Note: the PDK is modified. The flow below ran on IHP SG13G2 with a modified .lib file, in which the cells' delays, pin capacitances and power were randomly rescaled. The results are therefore not those of the original IHP SG13G2. The other PDK files (.lef, .gds, wire RC) are unchanged.

### config.mk
export PLATFORM = ihp-sg13g2
export DESIGN_NAME = tx_arbiter
export DESIGN_NICKNAME = d
export VERILOG_FILES = /design/src/rtl/tx_arbiter_pkg.sv /design/src/rtl/tx_arbiter_reply_owner_fifo.sv /design/src/rtl/tx_arbiter.sv
export SDC_FILE = /design/constraint.sdc
export NUM_CORES = 1
export LEC_CHECK = 0
export BUFFER_PORTS_ARGS = -buffer_cell sg13g2_buf_2
export CAP_MARGIN = 40
export CORE_AREA = 24 24 106 109
export DETAILED_ROUTE_END_ITERATION = 10
export DIE_AREA = 0 0 130 133
export LIB_FILES = /design/modified/sg13g2_stdcell_typ_1p20V_25C.lib
export PLACE_DENSITY = 0.54
export RECOVER_POWER = 100
export SLEW_MARGIN = 25
export SYNTH_ARGS = -nofsm -noshare
export SYNTH_HDL_FRONTEND = slang
export SYNTH_SLANG_ARGS = --single-unit
### constraint.sdc
create_clock -name clk -period 2.7 [get_ports clk]
set_input_delay 0.405 -clock clk [delete_from_list [all_inputs] [get_ports clk]]
set_output_delay 0.405 -clock clk [all_outputs]
set_load 0.03 [all_outputs]
### src/rtl/tx_arbiter_pkg.sv
// Shared widths, reply-owner encoding and FSM state type for the TX channel arbiter.
package tx_arbiter_pkg;

   localparam int TX_CMD_BITS = 8;

   localparam logic OWNER_PF = 1'b0;
   localparam logic OWNER_SC = 1'b1;

   typedef enum logic [1:0] {
      ST_IDLE    = 2'd0,
      ST_BUSY_PF = 2'd1,
      ST_BUSY_SC = 2'd2
   } arb_state_t;

endpackage

### src/rtl/tx_arbiter_reply_owner_fifo.sv
// 1-bit-wide owner FIFO: records which requester owns each outstanding reply, in issue order.
module tx_arbiter_reply_owner_fifo #(
   parameter int DEPTH = 2
) (
   input  logic clk,
   input  logic reset,
   input  logic i_push,
   input  logic i_push_owner,
   input  logic i_pop,
   output logic o_head,
   output logic o_full,
   output logic o_empty
);

   localparam int PW = (DEPTH > 1) ? $clog2(DEPTH) : 1;
   localparam int CW = $clog2(DEPTH + 1);

   logic          r_mem [DEPTH];
   logic [PW-1:0] r_wr_ptr;
   logic [PW-1:0] r_rd_ptr;
   logic [CW-1:0] r_count;
   logic          w_do_push;
   logic          w_do_pop;

   function automatic logic [PW-1:0] ptr_inc(input logic [PW-1:0] p);
      return (p == PW'(DEPTH - 1)) ? '0 : p + PW'(1);
   endfunction

   assign o_full    = (r_count == CW'(DEPTH));
   assign o_empty   = (r_count == '0);
   assign o_head    = r_mem[r_rd_ptr];
   // A push into a full FIFO is dropped; the arbiter never issues one.
   assign w_do_push = i_push & ~o_full;
   assign w_do_pop  = i_pop & ~o_empty;

   always_ff @(posedge clk) begin
      if (w_do_push) r_mem[r_wr_ptr] <= i_push_owner;
   end

   always_ff @(posedge clk) begin
      if (reset) begin
         r_wr_ptr <= '0;
         r_rd_ptr <= '0;
         r_count  <= '0;
      end else begin
         if (w_do_push) r_wr_ptr <= ptr_inc(r_wr_ptr);
         if (w_do_pop)  r_rd_ptr <= ptr_inc(r_rd_ptr);
         case ({w_do_push, w_do_pop})
            2'b10:   r_count <= r_count + CW'(1);
            2'b01:   r_count <= r_count - CW'(1);
            default: r_count <= r_count;
         endcase
      end
   end

endmodule

### src/rtl/tx_arbiter.sv
// Shares the serial TX channel between prefetcher and scheduler and steers RX replies to their owner.
//  state      | meaning
//  ST_IDLE    | no transfer; round-robin arbitration presents a command
//  ST_BUSY_PF | prefetch owns the channel until tx_done
//  ST_BUSY_SC | scheduler owns the channel until tx_done
module tx_arbiter
   import tx_arbiter_pkg::*;
#(
   parameter int NSHIFT      = 2,
   parameter int REPLY_DEPTH = 2
) (
   input  logic                   clk,
   input  logic                   reset,
   input  logic                   i_pf_cmd_valid,
   input  logic [TX_CMD_BITS-1:0] i_pf_cmd,
   input  logic                   i_pf_reply_wanted,
   output logic                   o_pf_cmd_started,
   input  logic                   i_sc_cmd_valid,
   input  logic [TX_CMD_BITS-1:0] i_sc_cmd,
   input  logic                   i_sc_reply_wanted,
   input  logic                   i_sc_reserve,
   output logic                   o_sc_cmd_started,
   input  logic [NSHIFT-1:0]      i_pf_data,
   input  logic [NSHIFT-1:0]      i_sc_data,
   output logic                   o_pf_data_next,
   output logic                   o_sc_data_next,
   output logic                   o_tx_command_valid,
   output logic [TX_CMD_BITS-1:0] o_tx_command,
   input  logic                   i_tx_command_ready,
   output logic [NSHIFT-1:0]      o_tx_data,
   input  logic                   i_tx_data_next,
   input  logic                   i_tx_done,
   input  logic                   i_rx_done,
   output logic                   o_rx_to_pf,
   output logic                   o_rx_to_sc,
   output logic                   o_reply_full,
   output logic                   o_protocol_error
);

   arb_state_t r_state;
   arb_state_t w_state_nxt;
   logic       r_last_grant;
   logic       r_proto_err;
   logic       w_fifo_head;
   logic       w_fifo_full;
   logic       w_fifo_empty;
   logic       w_pf_elig;
   logic       w_sc_elig;
   logic       w_grant_sc;
   logic       w_accept;
   logic       w_push;

   // Blocking uses the registered full flag, so a same-cycle pop does not unblock.
   assign w_pf_elig  = i_pf_cmd_valid & ~i_sc_reserve & ~(i_pf_reply_wanted & w_fifo_full);
   assign w_sc_elig  = i_sc_cmd_valid & ~(i_sc_reply_wanted & w_fifo_full);
   assign w_grant_sc = w_sc_elig & (~w_pf_elig | (r_last_grant == OWNER_PF));

   always_comb begin
      w_state_nxt        = r_state;
      w_accept           = 1'b0;
      o_tx_command_valid = 1'b0;
      o_tx_command       = '0;
      o_pf_cmd_started   = 1'b0;
      o_sc_cmd_started   = 1'b0;
      o_tx_data          = '0;
      o_pf_data_next     = 1'b0;
      o_sc_data_next     = 1'b0;
      case (r_state)
         ST_IDLE: begin
            o_tx_command_valid = w_pf_elig | w_sc_elig;
            if (o_tx_command_valid)
               o_tx_command = w_grant_sc ? i_sc_cmd : i_pf_cmd;
            w_accept = o_tx_command_valid & i_tx_command_ready;
            if (w_accept) begin
               o_sc_cmd_started = w_grant_sc;
               o_pf_cmd_started = ~w_grant_sc;
               w_state_nxt      = w_grant_sc ? ST_BUSY_SC : ST_BUSY_PF;
            end
         end
         ST_BUSY_PF: begin
            o_tx_data      = i_pf_data;
            o_pf_data_next = i_tx_data_next;
            if (i_tx_done) w_state_nxt = ST_IDLE;
         end
         ST_BUSY_SC: begin
            o_tx_data      = i_sc_data;
            o_sc_data_next = i_tx_data_next;
            if (i_tx_done) w_state_nxt = ST_IDLE;
         end
         default: w_state_nxt = ST_IDLE;
      endcase
   end

   assign w_push = w_accept & (w_grant_sc ? i_sc_reply_wanted : i_pf_reply_wanted);

   always_ff @(posedge clk) begin
      if (reset) begin
         r_state      <= ST_IDLE;
         r_last_grant <= OWNER_SC;
         r_proto_err  <= 1'b0;
      end else begin
         r_state <= w_state_nxt;
         if (w_accept) r_last_grant <= w_grant_sc ? OWNER_SC : OWNER_PF;
         if (i_rx_done & w_fifo_empty) r_proto_err <= 1'b1;
      end
   end

   tx_arbiter_reply_owner_fifo #(
      .DEPTH (REPLY_DEPTH)
   ) u_reply_fifo (
      .clk          (clk),
      .reset        (reset),
      .i_push       (w_push),
      .i_push_owner (w_grant_sc),
      .i_pop        (i_rx_done),
      .o_head       (w_fifo_head),
      .o_full       (w_fifo_full),
      .o_empty      (w_fifo_empty)
   );

   assign o_rx_to_pf       = ~w_fifo_empty & (w_fifo_head == OWNER_PF);
   assign o_rx_to_sc       = ~w_fifo_empty & (w_fifo_head == OWNER_SC);
   assign o_reply_full     = w_fifo_full;
   assign o_protocol_error = r_proto_err;

endmodule

### ihp-sg13g2_excerpts/config.mk
# Some lines of ihp-sg13g2/config.mk
# A value set with ?= is a default, which the design's own settings replace.
export DONT_USE_CELLS += \
sg13g2_lgcp_1 \
sg13g2_sighold \
sg13g2_slgcp_1 \
sg13g2_dfrbp_2
export MIN_ROUTING_LAYER    ?= Metal2
export MAX_ROUTING_LAYER    ?= Metal5
### ihp-sg13g2_excerpts/tech.lef
# Some lines of ihp-sg13g2/lef/sg13g2_tech.lef
LAYER Metal1
  TYPE ROUTING ;
  DIRECTION HORIZONTAL ;
  PITCH 0.42 ;
  WIDTH 0.16 ;
END Metal1
LAYER Metal2
  TYPE ROUTING ;
  DIRECTION VERTICAL ;
  PITCH 0.48 ;
  WIDTH 0.20 ;
END Metal2
LAYER Metal3
  TYPE ROUTING ;
  DIRECTION HORIZONTAL ;
  PITCH 0.42 ;
  WIDTH 0.20 ;
END Metal3
LAYER Metal4
  TYPE ROUTING ;
  DIRECTION VERTICAL ;
  PITCH 0.48 ;
  WIDTH 0.20 ;
END Metal4
LAYER Metal5
  TYPE ROUTING ;
  DIRECTION HORIZONTAL ;
  PITCH 0.42 ;
  WIDTH 0.20 ;
END Metal5
# Some lines of ihp-sg13g2/lef/sg13g2_stdcell.lef
SITE CoreSite
  CLASS CORE ;
  SIZE 0.48 BY 3.78 ;
END CoreSite
### ihp-sg13g2_excerpts/setRC.tcl
# Some lines of ihp-sg13g2/setRC.tcl
# kohm/um and pF/um, for estimates until the routed wires are extracted.
set_layer_rc -layer Metal2 -resistance 2.53519E-03 -capacitance 1.69121E-04
set_layer_rc -layer Metal3 -resistance 1.54329E-03 -capacitance 1.82832E-04
set_layer_rc -layer Metal4 -resistance 6.31424E-04 -capacitance 1.66454E-04
set_layer_rc -layer Metal5 -resistance 6.84051E-04 -capacitance 8.57431E-05
set_wire_rc -signal -resistance 2.07259E-03 -capacitance 1.73072E-04
set_wire_rc -clock -resistance 2.48603E-03 -capacitance 1.44812E-04
### ihp-sg13g2_excerpts/modified/cells.lib
/* modified .lib (not the original values) */
/* Excerpt of the modified library that the flow read. It holds, for a selection of cell families,
   the type with the most instances after synthesis of the first run. Some cells of the worst setup
   path after layout of the first run are included. Some of that path's arcs have their delay table,
   with only the index points near the path's slews and loads. Of an arc's conditions, only those
   that set its delay on the path are kept. The other tables are samples, cut to their first index
   points. Everything else is left out. */
/* /design/modified/sg13g2_stdcell_typ_1p20V_25C.lib (modified) */
library (sg13g2_stdcell_typ_1p20V_25C) {
  delay_model : table_lookup;
  capacitive_load_unit (1,pf);
  leakage_power_unit : "1pW";
  time_unit : "1ns";
  voltage_unit : "1V";
  input_threshold_pct_fall : 50;
  input_threshold_pct_rise : 50;
  nom_voltage : 1.2;
  output_threshold_pct_fall : 50;
  output_threshold_pct_rise : 50;
  slew_lower_threshold_pct_fall : 20;
  slew_lower_threshold_pct_rise : 20;
  slew_upper_threshold_pct_fall : 80;
  slew_upper_threshold_pct_rise : 80;
  power_lut_template (POWER_7x7ds1) {
    variable_1 : input_transition_time;
    variable_2 : total_output_net_capacitance;
  }
  lu_table_template (TIMING_DELAY_7x7ds1) {
    variable_1 : input_net_transition;
    variable_2 : total_output_net_capacitance;
  }
  power_lut_template (passive_POWER_7x1ds1) {
    variable_1 : input_transition_time;
  }
  cell (sg13g2_a21oi_1) {
    area : 9.072;
    cell_leakage_power : 73.2653;
    pin (Y) {
      direction : "output";
      function : "!((A1*A2)+B1)";
      max_capacitance : 0.3;
      timing () {
        related_pin : "A1";
        timing_sense : negative_unate;
        timing_type : combinational;
        cell_rise (TIMING_DELAY_7x7ds1) {
          index_1 ("0.0186, 0.0966");
          index_2 ("0.001, 0.0234, 0.039");
          values ( \
            "0.0661434, 0.251971, 0.378918", \
            "0.102433, 0.297738, 0.425283" \
          );
        }
      }
    }
    pin (A1) {
      direction : "input";
      capacitance : 0.0029235;
    }
    pin (A2) {
      direction : "input";
      capacitance : 0.00295801;
    }
    pin (B1) {
      direction : "input";
      capacitance : 0.00279194;
    }
  }
  cell (sg13g2_and2_1) {
    area : 9.072;
    cell_leakage_power : 75.6855;
    pin (X) {
      direction : "output";
      function : "(A*B)";
      max_capacitance : 0.3;
    }
    pin (A) {
      direction : "input";
      capacitance : 0.00246628;
    }
    pin (B) {
      direction : "input";
      capacitance : 0.00246004;
    }
  }
  cell (sg13g2_and3_1) {
    area : 12.7008;
    pin (X) {
      direction : "output";
      function : "(A*B*C)";
      max_capacitance : 0.3;
      timing () {
        related_pin : "B";
        timing_sense : positive_unate;
        timing_type : combinational;
        cell_rise (TIMING_DELAY_7x7ds1) {
          index_1 ("0.174, 0.3294, 0.6408");
          index_2 ("0.0234, 0.039");
          values ( \
            "0.426257, 0.508103", \
            "0.49486, 0.576521", \
            "0.597345, 0.679279" \
          );
        }
      }
    }
    pin (A) {
      direction : "input";
      capacitance : 0.00245965;
    }
    pin (B) {
      direction : "input";
      capacitance : 0.00243898;
    }
    pin (C) {
      direction : "input";
      capacitance : 0.00244681;
    }
  }
  cell (sg13g2_buf_1) {
    area : 7.2576;
    pin (X) {
      direction : "output";
      function : "A";
      max_capacitance : 0.3;
      timing () {
        related_pin : "A";
        timing_sense : positive_unate;
        timing_type : combinational;
        cell_rise (TIMING_DELAY_7x7ds1) {
          index_1 ("0.0966, 0.174, 0.3294");
          index_2 ("0.0234, 0.039");
          values ( \
            "0.165643, 0.214091", \
            "0.189565, 0.237921", \
            "0.225001, 0.273266" \
          );
        }
      }
    }
    pin (A) {
      direction : "input";
      capacitance : 0.00215022;
    }
  }
  cell (sg13g2_buf_8) {
    area : 23.5872;
    cell_leakage_power : 630.348;
    pin (X) {
      direction : "output";
      function : "A";
      max_capacitance : 2.4;
    }
    pin (A) {
      direction : "input";
      capacitance : 0.00813749;
    }
  }
  cell (sg13g2_dfrbpq_1) {
    area : 48.9888;
    cell_leakage_power : 311.415;
    pin (Q) {
      direction : "output";
      function : "IQ";
      max_capacitance : 0.3;
      timing () {
        related_pin : "CLK";
        timing_sense : non_unate;
        timing_type : rising_edge;
        cell_fall (TIMING_DELAY_7x7ds1) {
          index_1 ("0.0186, 0.0966, 0.174");
          index_2 ("0.001, 0.0234, 0.039");
          values ( \
            "0.285427, 0.386868, 0.450902", \
            "0.355004, 0.456678, 0.520966", \
            "0.401777, 0.503398, 0.567615" \
          );
        }
      }
    }
    pin (CLK) {
      direction : "input";
      capacitance : 0.00329592;
      internal_power () {
        rise_power (passive_POWER_7x1ds1) {
          index_1 ("0.0186, 0.0966");
          values ( \
            "0.0111573, 0.0107671" \
          );
        }
      }
    }
    pin (D) {
      direction : "input";
      capacitance : 0.00168935;
    }
    pin (RESET_B) {
      direction : "input";
      capacitance : 0.00605313;
    }
    ff (IQ,IQN) {
      clear : "RESET_B'";
      clocked_on : "CLK";
      next_state : "D";
    }
  }
  cell (sg13g2_inv_1) {
    area : 5.4432;
    cell_leakage_power : 63.0032;
    pin (Y) {
      direction : "output";
      function : "!(A)";
      max_capacitance : 0.3;
      timing () {
        related_pin : "A";
        timing_sense : negative_unate;
        timing_type : combinational;
        cell_rise (TIMING_DELAY_7x7ds1) {
          index_1 ("0.0186, 0.0966");
          index_2 ("0.001, 0.0234");
          values ( \
            "0.0277623, 0.114611", \
            "0.0537751, 0.171962" \
          );
        }
      }
    }
    pin (A) {
      direction : "input";
      capacitance : 0.00329757;
    }
  }
  cell (sg13g2_mux2_1) {
    area : 18.144;
    cell_leakage_power : 155.194;
    pin (X) {
      direction : "output";
      function : "(!S*A0)+(S*A1)";
      max_capacitance : 0.3;
      timing () {
        related_pin : "A0";
        timing_sense : positive_unate;
        timing_type : combinational;
        cell_rise (TIMING_DELAY_7x7ds1) {
          index_1 ("0.0186, 0.0966, 0.174");
          index_2 ("0.001, 0.0234");
          values ( \
            "0.14075, 0.266564", \
            "0.20402, 0.330426", \
            "0.247074, 0.375072" \
          );
        }
      }
    }
    pin (A0) {
      direction : "input";
      capacitance : 0.00394838;
    }
    pin (A1) {
      direction : "input";
      capacitance : 0.00409615;
    }
    pin (S) {
      direction : "input";
      capacitance : 0.00717144;
    }
  }
  cell (sg13g2_nand3_1) {
    area : 9.072;
    cell_leakage_power : 59.2857;
    pin (Y) {
      direction : "output";
      function : "!(A*B*C)";
      max_capacitance : 0.3;
      timing () {
        related_pin : "C";
        timing_sense : negative_unate;
        timing_type : combinational;
        cell_fall (TIMING_DELAY_7x7ds1) {
          index_1 ("0.174, 0.3294, 0.6408");
          index_2 ("0.001, 0.0234");
          values ( \
            "0.141842, 0.35526", \
            "0.175014, 0.419509", \
            "0.218295, 0.525925" \
          );
        }
      }
      internal_power () {
        related_pin : "C";
        rise_power (POWER_7x7ds1) {
          index_1 ("0.0186, 0.0966");
          index_2 ("0.001, 0.0234");
          values ( \
            "0.0018627, 0.00187214", \
            "0.00169454, 0.00178763" \
          );
        }
      }
    }
    pin (A) {
      direction : "input";
      capacitance : 0.00270698;
    }
    pin (B) {
      direction : "input";
      capacitance : 0.00282892;
    }
    pin (C) {
      direction : "input";
      capacitance : 0.00280042;
    }
  }
  cell (sg13g2_nor2_1) {
    area : 7.2576;
    cell_leakage_power : 82.9235;
    pin (Y) {
      direction : "output";
      function : "!(A+B)";
      max_capacitance : 0.3;
      timing () {
        related_pin : "A";
        timing_sense : negative_unate;
        timing_type : combinational;
        cell_rise (TIMING_DELAY_7x7ds1) {
          index_1 ("0.0186, 0.0966, 0.174");
          index_2 ("0.039, 0.0648, 0.108");
          values ( \
            "0.32837, 0.513599, 0.82385", \
            "0.367651, 0.55363, 0.864272", \
            "0.403033, 0.589133, 0.900066" \
          );
        }
      }
    }
    pin (A) {
      direction : "input";
      capacitance : 0.00349678;
    }
    pin (B) {
      direction : "input";
      capacitance : 0.00335692;
    }
  }
  cell (sg13g2_o21ai_1) {
    area : 9.072;
    cell_leakage_power : 100.046;
    pin (Y) {
      direction : "output";
      function : "!((A1+A2)*B1)";
      max_capacitance : 0.3;
      timing () {
        related_pin : "B1";
        timing_sense : negative_unate;
        timing_type : combinational;
        when : "(!A1 * A2)";
        cell_rise (TIMING_DELAY_7x7ds1) {
          index_1 ("0.0186, 0.0966, 0.174");
          index_2 ("0.001, 0.0234");
          values ( \
            "0.0356474, 0.141254", \
            "0.0679891, 0.200268", \
            "0.0850167, 0.249492" \
          );
        }
      }
      internal_power () {
        related_pin : "B1";
        rise_power (POWER_7x7ds1) {
          index_1 ("0.0186, 0.0966, 0.174");
          index_2 ("0.001, 0.0234, 0.039");
          values ( \
            "0.00224398, 0.00292447, 0.00291437", \
            "0.00204077, 0.00261173, 0.00266336", \
            "0.00223724, 0.00242005, 0.00260073" \
          );
        }
      }
    }
    pin (A1) {
      direction : "input";
      capacitance : 0.00472017;
    }
    pin (A2) {
      direction : "input";
      capacitance : 0.00467684;
    }
    pin (B1) {
      direction : "input";
      capacitance : 0.00449348;
    }
  }
  cell (sg13g2_or3_1) {
    area : 12.7008;
    cell_leakage_power : 63.4;
    pin (X) {
      direction : "output";
      function : "(A+B+C)";
      max_capacitance : 0.3;
      timing () {
        related_pin : "A";
        timing_sense : positive_unate;
        timing_type : combinational;
        cell_rise (TIMING_DELAY_7x7ds1) {
          index_1 ("0.0186, 0.0966, 0.174");
          index_2 ("0.001, 0.0234, 0.039");
          values ( \
            "0.08586, 0.175822, 0.233956", \
            "0.140238, 0.230724, 0.288806", \
            "0.177208, 0.269147, 0.327177" \
          );
        }
      }
    }
    pin (A) {
      direction : "input";
      capacitance : 0.00316496;
    }
    pin (B) {
      direction : "input";
      capacitance : 0.00308371;
    }
    pin (C) {
      direction : "input";
      capacitance : 0.00293176;
    }
  }
  cell (sg13g2_tiehi) {
    area : 7.2576;
    cell_leakage_power : 63.8727;
    pin (L_HI) {
      direction : "output";
      function : "1";
    }
  }
  cell (sg13g2_xor2_1) {
    area : 14.5152;
    cell_leakage_power : 127.524;
    pin (X) {
      direction : "output";
      function : "(A^B)";
      max_capacitance : 0.3;
      timing () {
        related_pin : "A";
        timing_sense : non_unate;
        timing_type : combinational;
        cell_rise (TIMING_DELAY_7x7ds1) {
          index_1 ("0.0186, 0.0966");
          index_2 ("0.001, 0.0234, 0.039");
          values ( \
            "0.085153, 0.276467, 0.407498", \
            "0.126642, 0.324462, 0.455919" \
          );
        }
      }
    }
    pin (A) {
      direction : "input";
      capacitance : 0.00580272;
    }
    pin (B) {
      direction : "input";
      capacitance : 0.00518697;
    }
  }
}
Results with the modified .lib:
* Word-level counts from Yosys, hierarchy flattened *
Memories as Yosys holds them, arrays and structs flattened. A register that Yosys moved wholly into a read port is not among the register bits.
Index checks and enable logic that the tools add are counted.

operators by class
  $add $sub $neg = 4
  $mul = 0
  div/mod/pow operators = 0
  order comparisons = 0
  eq/ne operators = 7
  shift-type cells = 0
  multiplexer cells = 25
  bitwise logic cells = 24
  reduce and logical (&&, ||, !) cells = 5

operators with widths
  cell                                                                   count
  8-bit 2-to-1 mux                                                       3
  1-bit 2-to-1 mux                                                       16
  1-bit AND                                                              13
  2-bit case mux with 2 select lines                                     3
  1-bit NOT                                                              9
  2-bit equality test, second input constant                             3
  2-bit 2-to-1 mux                                                       3
  2-bit by 1-bit equality test with 1-bit output, second input constant  2
  2-bit zero test                                                        2
  1-bit adder, second input constant                                     2
  2-bit by 1-bit adder with 2-bit output, second input constant          1
  2-bit by 1-bit != test with 1-bit output, second input constant        1
  2-bit != test, second input constant                                   1
  1-bit bitwise OR                                                       2
  2-bit AND reduction                                                    1
  2-bit nonzero test                                                     1
  2-bit OR reduction                                                     1
  2-bit by 1-bit subtractor with 2-bit output, second input constant     1

storage, ports and cells
  flip-flop bits (word level) = 8
  bits in latches = 0
  bits in writable memories = 2
  ROM bits = 0
  bits of input ports = 31
  memories kept = 1

memory list
  memory              depth  width  read ports  clocked after Yosys merged registers in  write ports  line                               source
  u_reply_fifo.r_mem  2      1      1           1                                        1            tx_arbiter_reply_owner_fifo.sv:18  logic r_mem [DEPTH];

* Depth between registers and ports, before layout *
Gate-level depths: netlist of the first run.

  depth after elaboration = 12
  mapped depth = 6
  depth with buffers taken out = 4

* Hierarchy *
From an unflattened synthesis of the first run, not the netlist that was laid out.

second synthesis, totals
  cell total of the unflattened synthesis = 113
  area, all modules = 1489.5 um^2

modules (own cells, without submodules)
  module                       times used  cells each  area each (um^2)  seq. area each (um^2)
  tx_arbiter                   1           79          860.0             196.0
  tx_arbiter_reply_owner_fifo  1           34          629.6             342.9

* Worst setup path before layout of the first run *
No wires, ideal clock.

  path type = reg-to-output
  start = register u_reply_fifo.r_count[0]
  end = output o_tx_command[0]
  data arrival time = 1450 ps
  setup slack = 845 ps
  cell stages (with the launch flop) = 6
  buffers on the path = 1
  path through = dfrbpq_1 nand3b_1 and2_1 nand3_1 buf_2 o21ai_1

on the way
  word-level cells in the longest chain between the ends = 10
  elaborated cells on any way between the ends = 14
  those cells by class = 1 x eq/ne; 3 x mux; 10 x bitwise

ends and longest elaborated chain
  what                     line                               source
  from (decl)              tx_arbiter_reply_owner_fifo.sv:21  logic [CW-1:0] r_count;
  from (signal assigned)   tx_arbiter_reply_owner_fifo.sv:49  2'b10: r_count <= r_count + CW'(1);
  from (signal assigned)   tx_arbiter_reply_owner_fifo.sv:50  2'b01: r_count <= r_count - CW'(1);
  from (signal assigned)   tx_arbiter_reply_owner_fifo.sv:51  default: r_count <= r_count;
  2-bit equality test (*)  tx_arbiter_reply_owner_fifo.sv:29  assign o_full = (r_count == CW'(DEPTH));
  1-bit AND                tx_arbiter.sv:54                   assign w_pf_elig = i_pf_cmd_valid & ~i_sc_reserve & ~(i_pf_reply_wanted & w_fifo_full);
  1-bit NOT                tx_arbiter.sv:54
  1-bit AND                tx_arbiter.sv:54
  1-bit NOT                tx_arbiter.sv:56                   assign w_grant_sc = w_sc_elig & (~w_pf_elig | (r_last_grant == OWNER_PF));
  1-bit bitwise OR         tx_arbiter.sv:56
  1-bit AND                tx_arbiter.sv:56
  8-bit 2-to-1 mux         tx_arbiter.sv:72                   o_tx_command = w_grant_sc ? i_sc_cmd : i_pf_cmd;
  8-bit 2-to-1 mux (*)     tx_arbiter.sv:71                   if (o_tx_command_valid)
  8-bit 2-to-1 mux (*)     tx_arbiter.sv:68                   case (r_state)
  to (decl)                tx_arbiter.sv:28                   output logic [TX_CMD_BITS-1:0] o_tx_command,

Every way passes the cells marked *; elsewhere a longest branch is shown, timed or not.

* Worst setup path after layout of the first run *
  start = register r_state[0]
  end = output o_tx_command[4]

on the way
  word-level cells in the longest chain between the ends = 2

ends and longest elaborated chain
  what                    line               source
  from (decl)             tx_arbiter.sv:40   arb_state_t r_state;
  from (signal assigned)  tx_arbiter.sv:102  r_state <= w_state_nxt;
  2-bit zero test         tx_arbiter.sv:68
  8-bit 2-to-1 mux        tx_arbiter.sv:68

Every way passes these cells.

* The excerpt's cells in the synthesized netlist of the first run *
instances and area
  library cell      count  total area (um^2)
  inv_1             16     87.1
  nand3_1           15     136.1
  dfrbpq_1          11     538.9
  o21ai_1           10     90.7
  nor2_1            10     72.6
  a21oi_1           6      54.4
  mux2_1            4      72.6
  and2_1            4      36.3
  buf_8             2      47.2
  buf_1             2      14.5
  xor2_1            1      14.5
  and3_1            1      12.7
  or3_1             1      12.7
  tiehi             1      7.3
  other types (14)  40     422.6
  all cells         124    1620.1

* Slew, load and delay along the final worst setup path of the first run *
Loads are pin plus wire capacitance. Wire resistance can move a delay away from a plain table lookup.

launch
  path type = reg-to-output
  clock arrival at the launching flip-flop = 0.1920 ns

arcs
  library cell  pins    edge in and out  wire delay to the input (ns)  slew at the input (ns)  fanout  load (pF)  cell delay (ns)  arrival at the output (ns)
  dfrbpq_1      CLK->Q  rise->fall       0.0000                        0.0529                  3       0.0109     0.3611           0.5531
  nor2_1        A->Y    fall->rise       0.0001                        0.0778                  8       0.0412     0.3734           0.9266
  and3_1        B->X    rise->rise       0.0007                        0.4340                  8       0.0344     0.5866           1.5139
  nand3_1       C->Y    rise->fall       0.0006                        0.2828                  1       0.0058     0.2154           1.7299
  o21ai_1       B1->Y   fall->rise       0.0000                        0.1306                  1       0.0033     0.0907           1.8206
  buf_1         A->X    rise->rise       0.0000                        0.1253                  1       0.0375     0.2178           2.0384

end of the path
  data arrival time = 2.0392 ns
  data required time = 2.2950 ns
  setup slack = 0.2558 ns

Results with the modified .lib:
==> results of run 1 <==
==> cells in the final DEF (no fill, tap or decap), types with 6 or more instances in the layout <==
cell type / instances
buf_2: 31
buf_1: 22
nand3_1: 15
tiehi: 11
nand2b_1: 6
nor2_1: 11
dfrbpq_1: 11
a21oi_1: 6
nor2b_1: 6
inv_1: 16
o21ai_1: 10
==> logic make-up after synthesis <==
| family | after synthesis | synth area share (%) |
|---|---|---|
| other cells | 1 | 0.448 |
| buf+inv | 23 | 11.2 |
| xor+xnor | 1 | 0.896 |
| mux | 4 | 4.48 |
| flops | 11 | 33.3 |
| simple gates | 60 | 34.5 |
| compound gates | 24 | 15.2 |
==> worst min path at each step <==
stage	slack, ns	endpoint	depth (start not counted)	start
global placement	0.51	o_protocol_error	2	o_protocol_error
global route	0.43	u_reply_fifo.r_rd_ptr	2	reset
floorplan	0.59	flop	2	u_reply_fifo.r_rd_ptr
detailed placement	0.53	o_protocol_error	2	o_protocol_error
CTS	0.42	u_reply_fifo.r_rd_ptr	2	reset
finish	0.42	u_reply_fifo.r_rd_ptr	2	reset
==> sequential cells by signal, summed over array words and instances (netlist names), named ones only <==
| signal | cells |
|---|---|
| u_reply_fifo.r_mem | 2 |
| r_last_grant | 1 |
| r_state | 2 |
| o_protocol_error | 1 |
| u_reply_fifo.r_count | 2 |
| u_reply_fifo.r_wr_ptr | 1 |
| u_reply_fifo.r_rd_ptr | 1 |
==> worst max-delay path, stage by stage, from the launching register on <==
cell and delay [ns]:
dfrbpq_1 0.36, nor2_1 0.37, and3_1 0.59, nand3_1 0.22
o21ai_1 0.09, buf_1 0.22
==> routing by layer <==
| layer | routed length, µm | part of all wire, % |
|---|---|---|
| Metal3 | 2390 | 55 |
| Metal5 | 0 | 0 |
| Metal4 | 10 | 0.23 |
| Metal2 | 1950 | 45 |
==> cell type report <==
class                      count  area [µm²]
fill                         465        4390
multi-input combinational     89         885
sequential                    11         539
timing repair buffer          53         441
inverter                      16        87.1
tie                           11        79.8
clock buffer                   4        58.1
==> power groups by stage <==
stage          logic (mW)  registers, mW  clock network (mW)
3_5_place_dp        0.107          0.253                   0
3_3_place_gp        0.107          0.253                   0
4_1_cts             0.107          0.250              0.0868
6_report            0.103          0.249              0.0833
2_1_floorplan      0.0715          0.252                   0
5_1_grt             0.115          0.250              0.0936
==> results.json, run 1 <==
{
  "outcome": "complete, no violations",
  "num_tap_cells": 0,
  "post-route-cell-area_mm2": 0.00209,
  "cts_sinks": 11,
  "grt_pass1_wl_um": 6800,
  "holdWs_ns": 0.424,
  "cts_max_level": 1,
  "netlist_area_mm2": 0.00162,
  "r2r_slack_ns": 0.64,
  "avgSynthCellArea_um2": 13.1,
  "power.net_switching_mw": 0.112,
  "fin_ws_ns": 0.256,
  "use_metal4_pct": 0,
  "max_cap_viol_count": 0,
  "drv_fanout": 0,
  "place_congestion": 0.587,
  "fmax_mhz": 409,
  "post-dp-hpwl_um": 3700,
  "worstSetupStartpointType": "flop",
  "fin_crit_sh_pct": 90.5,
  "grt_max_degree": 9,
  "synth.top_cells.by_count": "16 x inv_1, 15 x nand3_1, 11 x dfrbpq_1",
  "die_y_um": 133,
  "rsz0062_at_grt": "no",
  "via_count": 972,
  "comb_power_share_pct": 23.7,
  "cts_tree": "built",
  "ys_seq_area_share_pct": 33.3,
  "fin_util_pct": 32.3,
  "synthCells": 124,
  "grtUsageTotal_pct": 3.50,
  "num_rows": 21,
  "cts_resized": 0,
  "end_kind": "output pin",
  "place_ws_ns": 0.634,
  "path_class": "reg -> out",
  "initial_core_util_pct": 25.0,
  "p_leak_nw": 296,
  "synth_cell_types": 28,
  "portBuffers": 49,
  "switching_share_pct": 25.8,
  "wl_um": 4350,
  "drive_gt1_share_pct": 19.6,
  "pin_count": 50,
  "path_clk_slew_ns": 0.05,
  "clkLatencyLatePin_ns": 0.19,
  "skew_ns": 0.00126,
  "synth_top_area_share_pct": 33.3,
  "worst_slew_pin_slew_ns": 0.434,
  "required_ns": 2.30,
  "cts_buffers": 3,
  "p_int_mw": 0.323,
  "reg2reg_depth": 4,
  "yosys.area.top_type": "dfrbpq_1",
  "hold_class": "in -> reg",
  "layout.nets": 216,
  "dp_cells": 180,
  "area_delta_synth_final_pct": 29.0,
  "cts_hold_buf": 0,
  "fin_cells": 184,
  "pwr-share-seq_pct": 57.2,
  "power.density_mw_per_mm2": 208,
  "p_clk_share_pct": 19.1,
  "drc": 0,
  "dpl-instance-area_mm2": 0.00207,
  "cp.arrival_ns": 2.04,
  "grtUsagemetal3_pct": 6.80,
  "wire_per_inst_um": 23.6,
  "drt_iter0_drc": 60,
  "startpoint": "r_state[0]",
  "yosysMostFrequentCell": "inv_1",
  "ir_drop_mv": 0.756,
  "antenna_left": 0,
  "rr_startpoint": "r_state[0]",
  "die_x_um": 130,
  "grt.busiest_layer": "Metal2",
  "firstDrtPassIters": 4,
  "core_mm2": 0.00648,
  "die_area_mm2": 0.0173,
  "synth_warnings": 1,
  "min_period_ns": 2.44,
  "use_metal2_pct": 7.22,
  "finalSetupViolations": 0,
  "r2r-end": "u_reply_fifo.r_wr_ptr",
  "relSlewSlack_pct": 82.7,
  "p_total_mw": 0.436,
  "antenna_found_initial": 0,
  "diodes": 0,
  "maxSlewViolCount": 0,
  "clockBufferDepth": 2,
  "critical_path_peak_fanout": 8,
  "final_hold_viol_count": 0,
  "viasPerCell": 5.28,
  "overflow": 0,
  "crit_end": "o_tx_command[4]",
  "yosys-top-cells-area": "dfrbpq_1 33%, nand3_1 8.4%, o21ai_1 5.6%, inv_1 5.4%, mux2_1 4.5%",
  "postCtsSetupBuffers": 0,
  "tns_ns": 0,
  "grt_pass1_vias": 1018,
  "synthFlopType": "dfrbpq_1",
  "synth-seq-cells": 11,
  "cts-root-buf": "buf_4"
}
Note: power is estimated with default switching activity, not from simulation.
==> run 2, diff against run 1 <==
--- a/config.mk
+++ b/config.mk
@@ -7,11 +7,11 @@
 export LEC_CHECK = 0
 export BUFFER_PORTS_ARGS = -buffer_cell sg13g2_buf_2
 export CAP_MARGIN = 40
-export CORE_AREA = 24 24 106 109
+export CORE_AREA = 24 24 87 90
 export DETAILED_ROUTE_END_ITERATION = 10
-export DIE_AREA = 0 0 130 133
+export DIE_AREA = 0 0 111 114
 export LIB_FILES = /design/modified/sg13g2_stdcell_typ_1p20V_25C.lib
-export PLACE_DENSITY = 0.54
+export PLACE_DENSITY = 0.8
 export RECOVER_POWER = 100
 export SLEW_MARGIN = 25
 export SYNTH_ARGS = -nofsm -noshare
Results with the modified .lib:
==> run 2 against run 1 <==
Compared with the run above:
- sequential cell count is the same
- global-route usage grew 1.2 points
- final cell count shrank 0.54%
- maximum frequency grew 1.7%
- wire length shrank 0.12%
- sequential share of layout area grew 0.23 points
- sequential power is essentially flat
- critical path depth grew 1
- clock power shrank 21%
- utilization grew 22 points
- die area shrank 27%
- largest cell class unchanged
- highest routed layer unchanged
==> results.json, run 2 (same netlist as run 1, synthesis figures left out) <==
{
  "via_count": 1003,
  "grtUsageTotal_pct": 4.67,
  "required_ns": 2.30,
  "post-route-cell-area_mm2": 0.00207,
  "nFillCells": 248,
  "clockBufferDepth": 2,
  "outcome": "complete, no violations",
  "reg2reg_depth": 4,
  "fin_cells": 183,
  "p_leak_nw": 117,
  "drt_iter0_drc": 144,
  "grt_pass1_wl_um": 6340,
  "maxSlewViolCount": 0,
  "startpoint": "u_reply_fifo.r_count[1]",
  "end_kind": "output pin",
  "comb_power_share_pct": 24.6,
  "dp_cells": 179,
  "viasPerCell": 5.48,
  "layout_common_cells": "33 x buf_2, 22 x buf_1, 16 x inv_1, 15 x nand3_1",
  "post-dp-hpwl_um": 3770,
  "r2r-end": "u_reply_fifo.r_wr_ptr",
  "grt_max_degree": 9,
  "relSlewSlack_pct": 86.6,
  "worst_slew_pin_slew_ns": 0.337,
  "path_class": "reg -> out",
  "drv_fanout": 0,
  "power.density_mw_per_mm2": 201,
  "worstSetupStartpointType": "flop",
  "rr_startpoint": "r_last_grant",
  "core_mm2": 0.00380,
  "p_total_mw": 0.416,
  "overflow": 0,
  "cts_hold_buf": 0,
  "place_congestion": 0.566,
  "fin_crit_sh_pct": 89.0,
  "antenna_left": 0,
  "fmax_mhz": 416,
  "tns_ns": 0,
  "num_rows": 16,
  "place_ws_ns": 0.625,
  "final_common_cell": "buf_2",
  "antenna_found_initial": 0,
  "die_y_um": 114,
  "die_x_um": 111,
  "max_cap_viol_count": 0,
  "min_period_ns": 2.40,
  "hold_class": "in -> reg",
  "power.net_switching_mw": 0.109,
  "fin_ws_ns": 0.297,
  "p_clk_share_pct": 15.8,
  "die_area_mm2": 0.0127,
  "critical_path_peak_fanout": 8,
  "area_delta_synth_final_pct": 27.9,
  "cts_buffers": 3,
  "dpl-instance-area_mm2": 0.00206,
  "crit_end": "o_tx_command[2]",
  "r2r_slack_ns": 0.78,
  "wl_um": 4340,
  "p_int_mw": 0.307,
  "initial_core_util_pct": 42.6,
  "diodes": 0,
  "ir_drop_mv": 2.33,
  "postCtsSetupBuffers": 0,
  "worstHoldStart": "reset",
  "path_clk_slew_ns": 0.08,
  "cts_max_level": 1,
  "pin_count": 50,
  "drc": 0,
  "layout.nets": 215,
  "portBuffers": 49,
  "rsz0062_at_grt": "no",
  "finalSetupViolations": 0,
  "clkLatencyLatePin_ns": 0.19,
  "switching_share_pct": 26.2,
  "cts-root-buf": "buf_2",
  "firstDrtPassIters": 4,
  "wire_per_inst_um": 23.7,
  "pwr-share-seq_pct": 59.6,
  "largest_registers": "r_state: 2 flops, u_reply_fifo.r_count: 2 flops, u_reply_fifo.r_mem: 2 flops",
  "cts_tree": "built",
  "num_tap_cells": 0,
  "skew_ns": 0.00304,
  "grt_pass1_vias": 991,
  "final_hold_viol_count": 0,
  "cp.arrival_ns": 2.00,
  "cts_sinks": 11,
  "cts_resized": 0,
  "drive_gt1_share_pct": 20.2
}
run 2: final cells by class:
type,instances,area (µm²),area share [%]
Multi-Input combinational cell,89,893,43.1
Sequential cell,11,539,26.0
Timing Repair Buffer,52,432,20.8
Inverter,16,87.1,4.20
Tie cell,11,79.8,3.85
Clock buffer,4,41.7,2.01
run 2: worst max-delay path, cell delays in order (launching register included):
cell and delay (ns):
dfrbpq_1 0.55, nand3b_1 0.31, nand3b_1 0.17, nand3_1 0.14, buf_1 0.21, o21ai_1 0.19
buf_1 0.22
run 2: worst min-delay path by stage:
| stage | end | cells past startpoint |
|---|---|---|
| 2_1_floorplan | flop | 2 |
| 3_3_place_gp | o_protocol_error | 2 |
| 3_5_place_dp | o_protocol_error | 2 |
| 4_1_cts | flop | 2 |
| 5_1_grt | flop | 2 |
| 6_report | flop | 2 |
run 2: per-layer routing:
layer / GRT usage, % / wire, µm / part of all wire (%) / up-vias
Metal3: 6.28 / 1640 / 38 / 16
Metal1: - / - / - / 536
Metal5: 0 / 0 / 0 / -
Metal4: 0 / 65 / 1.5 / 0
Metal2: 13.4 / 2630 / 61 / 451
run 2: metrics by stage:
step	hold WS [ns]	utilization, %
after global placement	0.491	54.3
final	0.420	54.5
after floorplan	0.587	-
after detailed placement	0.509	54.3
after global routing	0.425	54.5
after CTS	0.413	55.4
run 2: power groups by stage:
stage	Combinational, mW	Clock [mW]	Sequential (mW)
6_report	0.102	0.0656	0.248
5_1_grt	0.113	0.0751	0.249
4_1_cts	0.107	0.0686	0.248
3_5_place_dp	0.106	0	0.254
3_3_place_gp	0.103	0	0.253
2_1_floorplan	0.0715	0	0.252
==> run 3, diff against run 2 <==
--- a/config.mk
+++ b/config.mk
@@ -5,13 +5,14 @@
 export SDC_FILE = /design/constraint.sdc
 export NUM_CORES = 1
 export LEC_CHECK = 0
+export ABC_AREA = 1
 export BUFFER_PORTS_ARGS = -buffer_cell sg13g2_buf_2
 export CAP_MARGIN = 40
 export CORE_AREA = 24 24 87 90
 export DETAILED_ROUTE_END_ITERATION = 10
 export DIE_AREA = 0 0 111 114
 export LIB_FILES = /design/modified/sg13g2_stdcell_typ_1p20V_25C.lib
-export PLACE_DENSITY = 0.8
+export PLACE_DENSITY = 0.74
 export RECOVER_POWER = 100
 export SLEW_MARGIN = 25
 export SYNTH_ARGS = -nofsm -noshare
Results with the modified .lib:
==> run 3 against run 2 <==
Compared with the run above:
- register-to-register slack worse by 0.41 ns
- clock-buffer cell count unchanged
- design area is 6.5% lower
- maximum frequency fell by 1.9%
- critical endpoint is now o_tx_command[3]
- first-iteration DRC count down 44%
- utilization decreased by 3.5 points
- sequential power rose by 12%
==> results.json, run 3 <==
{
  "synth_top_area_share_pct": 38.2,
  "cts_max_level": 1,
  "synthCells": 116,
  "relSlewSlack_pct": 87.6,
  "place_congestion": 0.624,
  "avgSynthCellArea_um2": 12.2,
  "max_cap_viol_count": 0,
  "grt_pass1_wl_um": 5850,
  "pin_count": 50,
  "finalSetupViolations": 0,
  "path_clk_slew_ns": 0.09,
  "synth_cell_types": 17,
  "worst_slew_pin_slew_ns": 0.311,
  "required_ns": 2.30,
  "p_total_mw": 0.513,
  "end_kind": "output pin",
  "layout_common_cells": "37 x buf_2, 19 x inv_1, 18 x a21oi_1, 18 x buf_1, 15 x nor2_1",
  "maxSlewViolCount": 0,
  "post-dp-hpwl_um": 3530,
  "grt_pass1_vias": 945,
  "rr_startpoint": "u_reply_fifo.r_count[0]",
  "via_count": 945,
  "drive_gt1_share_pct": 26.1,
  "drc": 0,
  "nFillCells": 246,
  "holdWs_ns": 0.435,
  "hold_class": "in -> reg",
  "drv_fanout": 0,
  "drt_iter0_drc": 80,
  "final_hold_viol_count": 0,
  "firstDrtPassIters": 4,
  "synthFlopType": "dfrbpq_1",
  "cp.arrival_ns": 2.05,
  "ys_seq_area_share_pct": 38.2,
  "cts_buffers": 3,
  "rsz0062_at_grt": "no",
  "clkLatencyLatePin_ns": 0.19,
  "initial_core_util_pct": 37.1,
  "cts-root-buf": "buf_2",
  "antenna_found_initial": 0,
  "r2r_slack_ns": 0.37,
  "min_period_ns": 2.45,
  "worstSetupStartpointType": "flop",
  "wl_um": 3930,
  "cts_tree": "built",
  "p_leak_nw": 127,
  "skew_ns": 0.00721,
  "postCtsSetupBuffers": 0,
  "wire_per_inst_um": 21.8,
  "place_ws_ns": 0.436,
  "grt_max_degree": 9,
  "synth_warnings": 1,
  "grtUsageTotal_pct": 4.26,
  "yosys-top-cells-area": "dfrbpq_1 38%, a21oi_1 12%, inv_1 7.3%, nor2_1 7.2%, o21ai_1 7.1%",
  "num_tap_cells": 0,
  "synth-seq-cells": 11,
  "clockBufferDepth": 2,
  "die_y_um": 114,
  "outcome": "complete, no violations",
  "viasPerCell": 5.25,
  "reg2reg_depth": 12,
  "area_delta_synth_final_pct": 37.5,
  "startpoint": "u_reply_fifo.r_count[0]",
  "crit_end": "o_tx_command[3]",
  "tns_ns": 0,
  "die_area_mm2": 0.0127,
  "overflow": 0,
  "r2r-end": "u_reply_fifo.r_count[1]",
  "ir_drop_mv": 1.69,
  "yosys.area.top_type": "dfrbpq_1",
  "fin_crit_sh_pct": 90.8,
  "num_rows": 16,
  "largest_registers": "r_state: 2 flops, u_reply_fifo.r_count: 2 flops, u_reply_fifo.r_mem: 2 flops",
  "path_class": "reg -> out",
  "core_mm2": 0.00380,
  "cts_sinks": 11,
  "power.density_mw_per_mm2": 265,
  "critical_path_peak_fanout": 8,
  "yosysMostFrequentCell": "inv_1",
  "fmax_mhz": 408,
  "synth.top_cells.by_count": "19 x inv_1, 18 x a21oi_1, 14 x nor2_1",
  "fin_ws_ns": 0.249,
  "die_x_um": 111,
  "layout.nets": 212,
  "netlist_area_mm2": 0.00141,
  "antenna_left": 0,
  "final_common_cell": "buf_2",
  "portBuffers": 49,
  "diodes": 0
}
## run 3: cell types whose count changed after synthesis, moves of 3 or more
| cell | before | now |
|---|---|---|
| nand2_1 | 4 | 9 |
| nand2b_1 | 6 | 0 |
| mux2_1 | 4 | 0 |
| nor2_1 | 10 | 14 |
| a221oi_1 | 3 | 0 |
| nand4_1 | 4 | 0 |
| inv_1 | 16 | 19 |
| a21oi_1 | 6 | 18 |
| nand3_1 | 15 | 7 |
| nand3b_1 | 5 | 0 |
| and2_1 | 4 | 0 |
| nor3_1 | 1 | 4 |
## run 3: power by group
part	total (mW)	internal (mW)	switching, mW
clock network	0.0677	0.0274	0.0402
logic	0.168	0.0530	0.115
registers	0.277	0.261	0.0155
total	0.513	0.342	0.171
## run 3: worst min path at each step
| stage | start | depth (start not counted) | slack, ns | end |
|---|---|---|---|---|
| global placement | o_protocol_error | 2 | 0.50 | o_protocol_error |
| detailed placement | o_protocol_error | 2 | 0.50 | o_protocol_error |
| finish | reset | 2 | 0.43 | r_state[0] |
| global route | reset | 2 | 0.44 | r_state[1] |
| floorplan | u_reply_fifo.r_mem[0] | 2 | 0.50 | u_reply_fifo.r_mem[0] |
| CTS | reset | 2 | 0.43 | r_state[1] |
## run 3: area by class of cell
| class | count | area (µm²) | share of cell area (%) |
|---|---|---|---|
| tie | 11 | 79.8 | 4.12 |
| inverter | 21 | 125 | 6.46 |
| multi-input combinational | 81 | 709 | 36.6 |
| clock buffer | 4 | 41.7 | 2.15 |
| sequential | 11 | 543 | 28.0 |
| timing repair buffer | 52 | 439 | 22.7 |
## run 3: metrics by stage
step / util, % / instances / instance area, µm²
after detailed placement: 50.9 / 176 / 1930
final: 51.0 / 180 / 1940
after global placement: 50.9 / 176 / 1930
after CTS: 52.0 / 180 / 1980
after global routing: 51.0 / 180 / 1940
after floorplan: - / 126 / 1480
## run 3: cells by family after synthesis
logic type             Yosys count  share of synthesized area [%]
AOI/OAI and AO/OA               31                           20.3
DFF                             11                           38.2
and+or+nand+nor                 50                           31.0
buffers and inverters           23                           9.91
other                            1                          0.515
## run 3: layer usage
layer   up-vias  global-route usage (%)  routed length [µm]
Metal5        -                       0                   0
Metal4        0                       0                  60
Metal3       20                    8.47                2330
Metal2      427                    8.48                1540
Metal1      498                       -                   -
## run 3: critical path, cell delays in order (launching register included)
cell	delay, ns
dfrbpq_2	0.44
inv_4	0.07
nand3_1	0.13
nand2_2	0.09
nor2b_1	0.08
nor2_2	0.17
buf_1	0.23
buf_2	0.20
o21ai_1	0.10
a21oi_1	0.13
buf_1	0.20
## run 3: repair_timing
action | in CTS | in global routing
resized for setup | 0 | 3
endpoints found under the setup margin | 0 | 4
hold buffers | 0 | 0
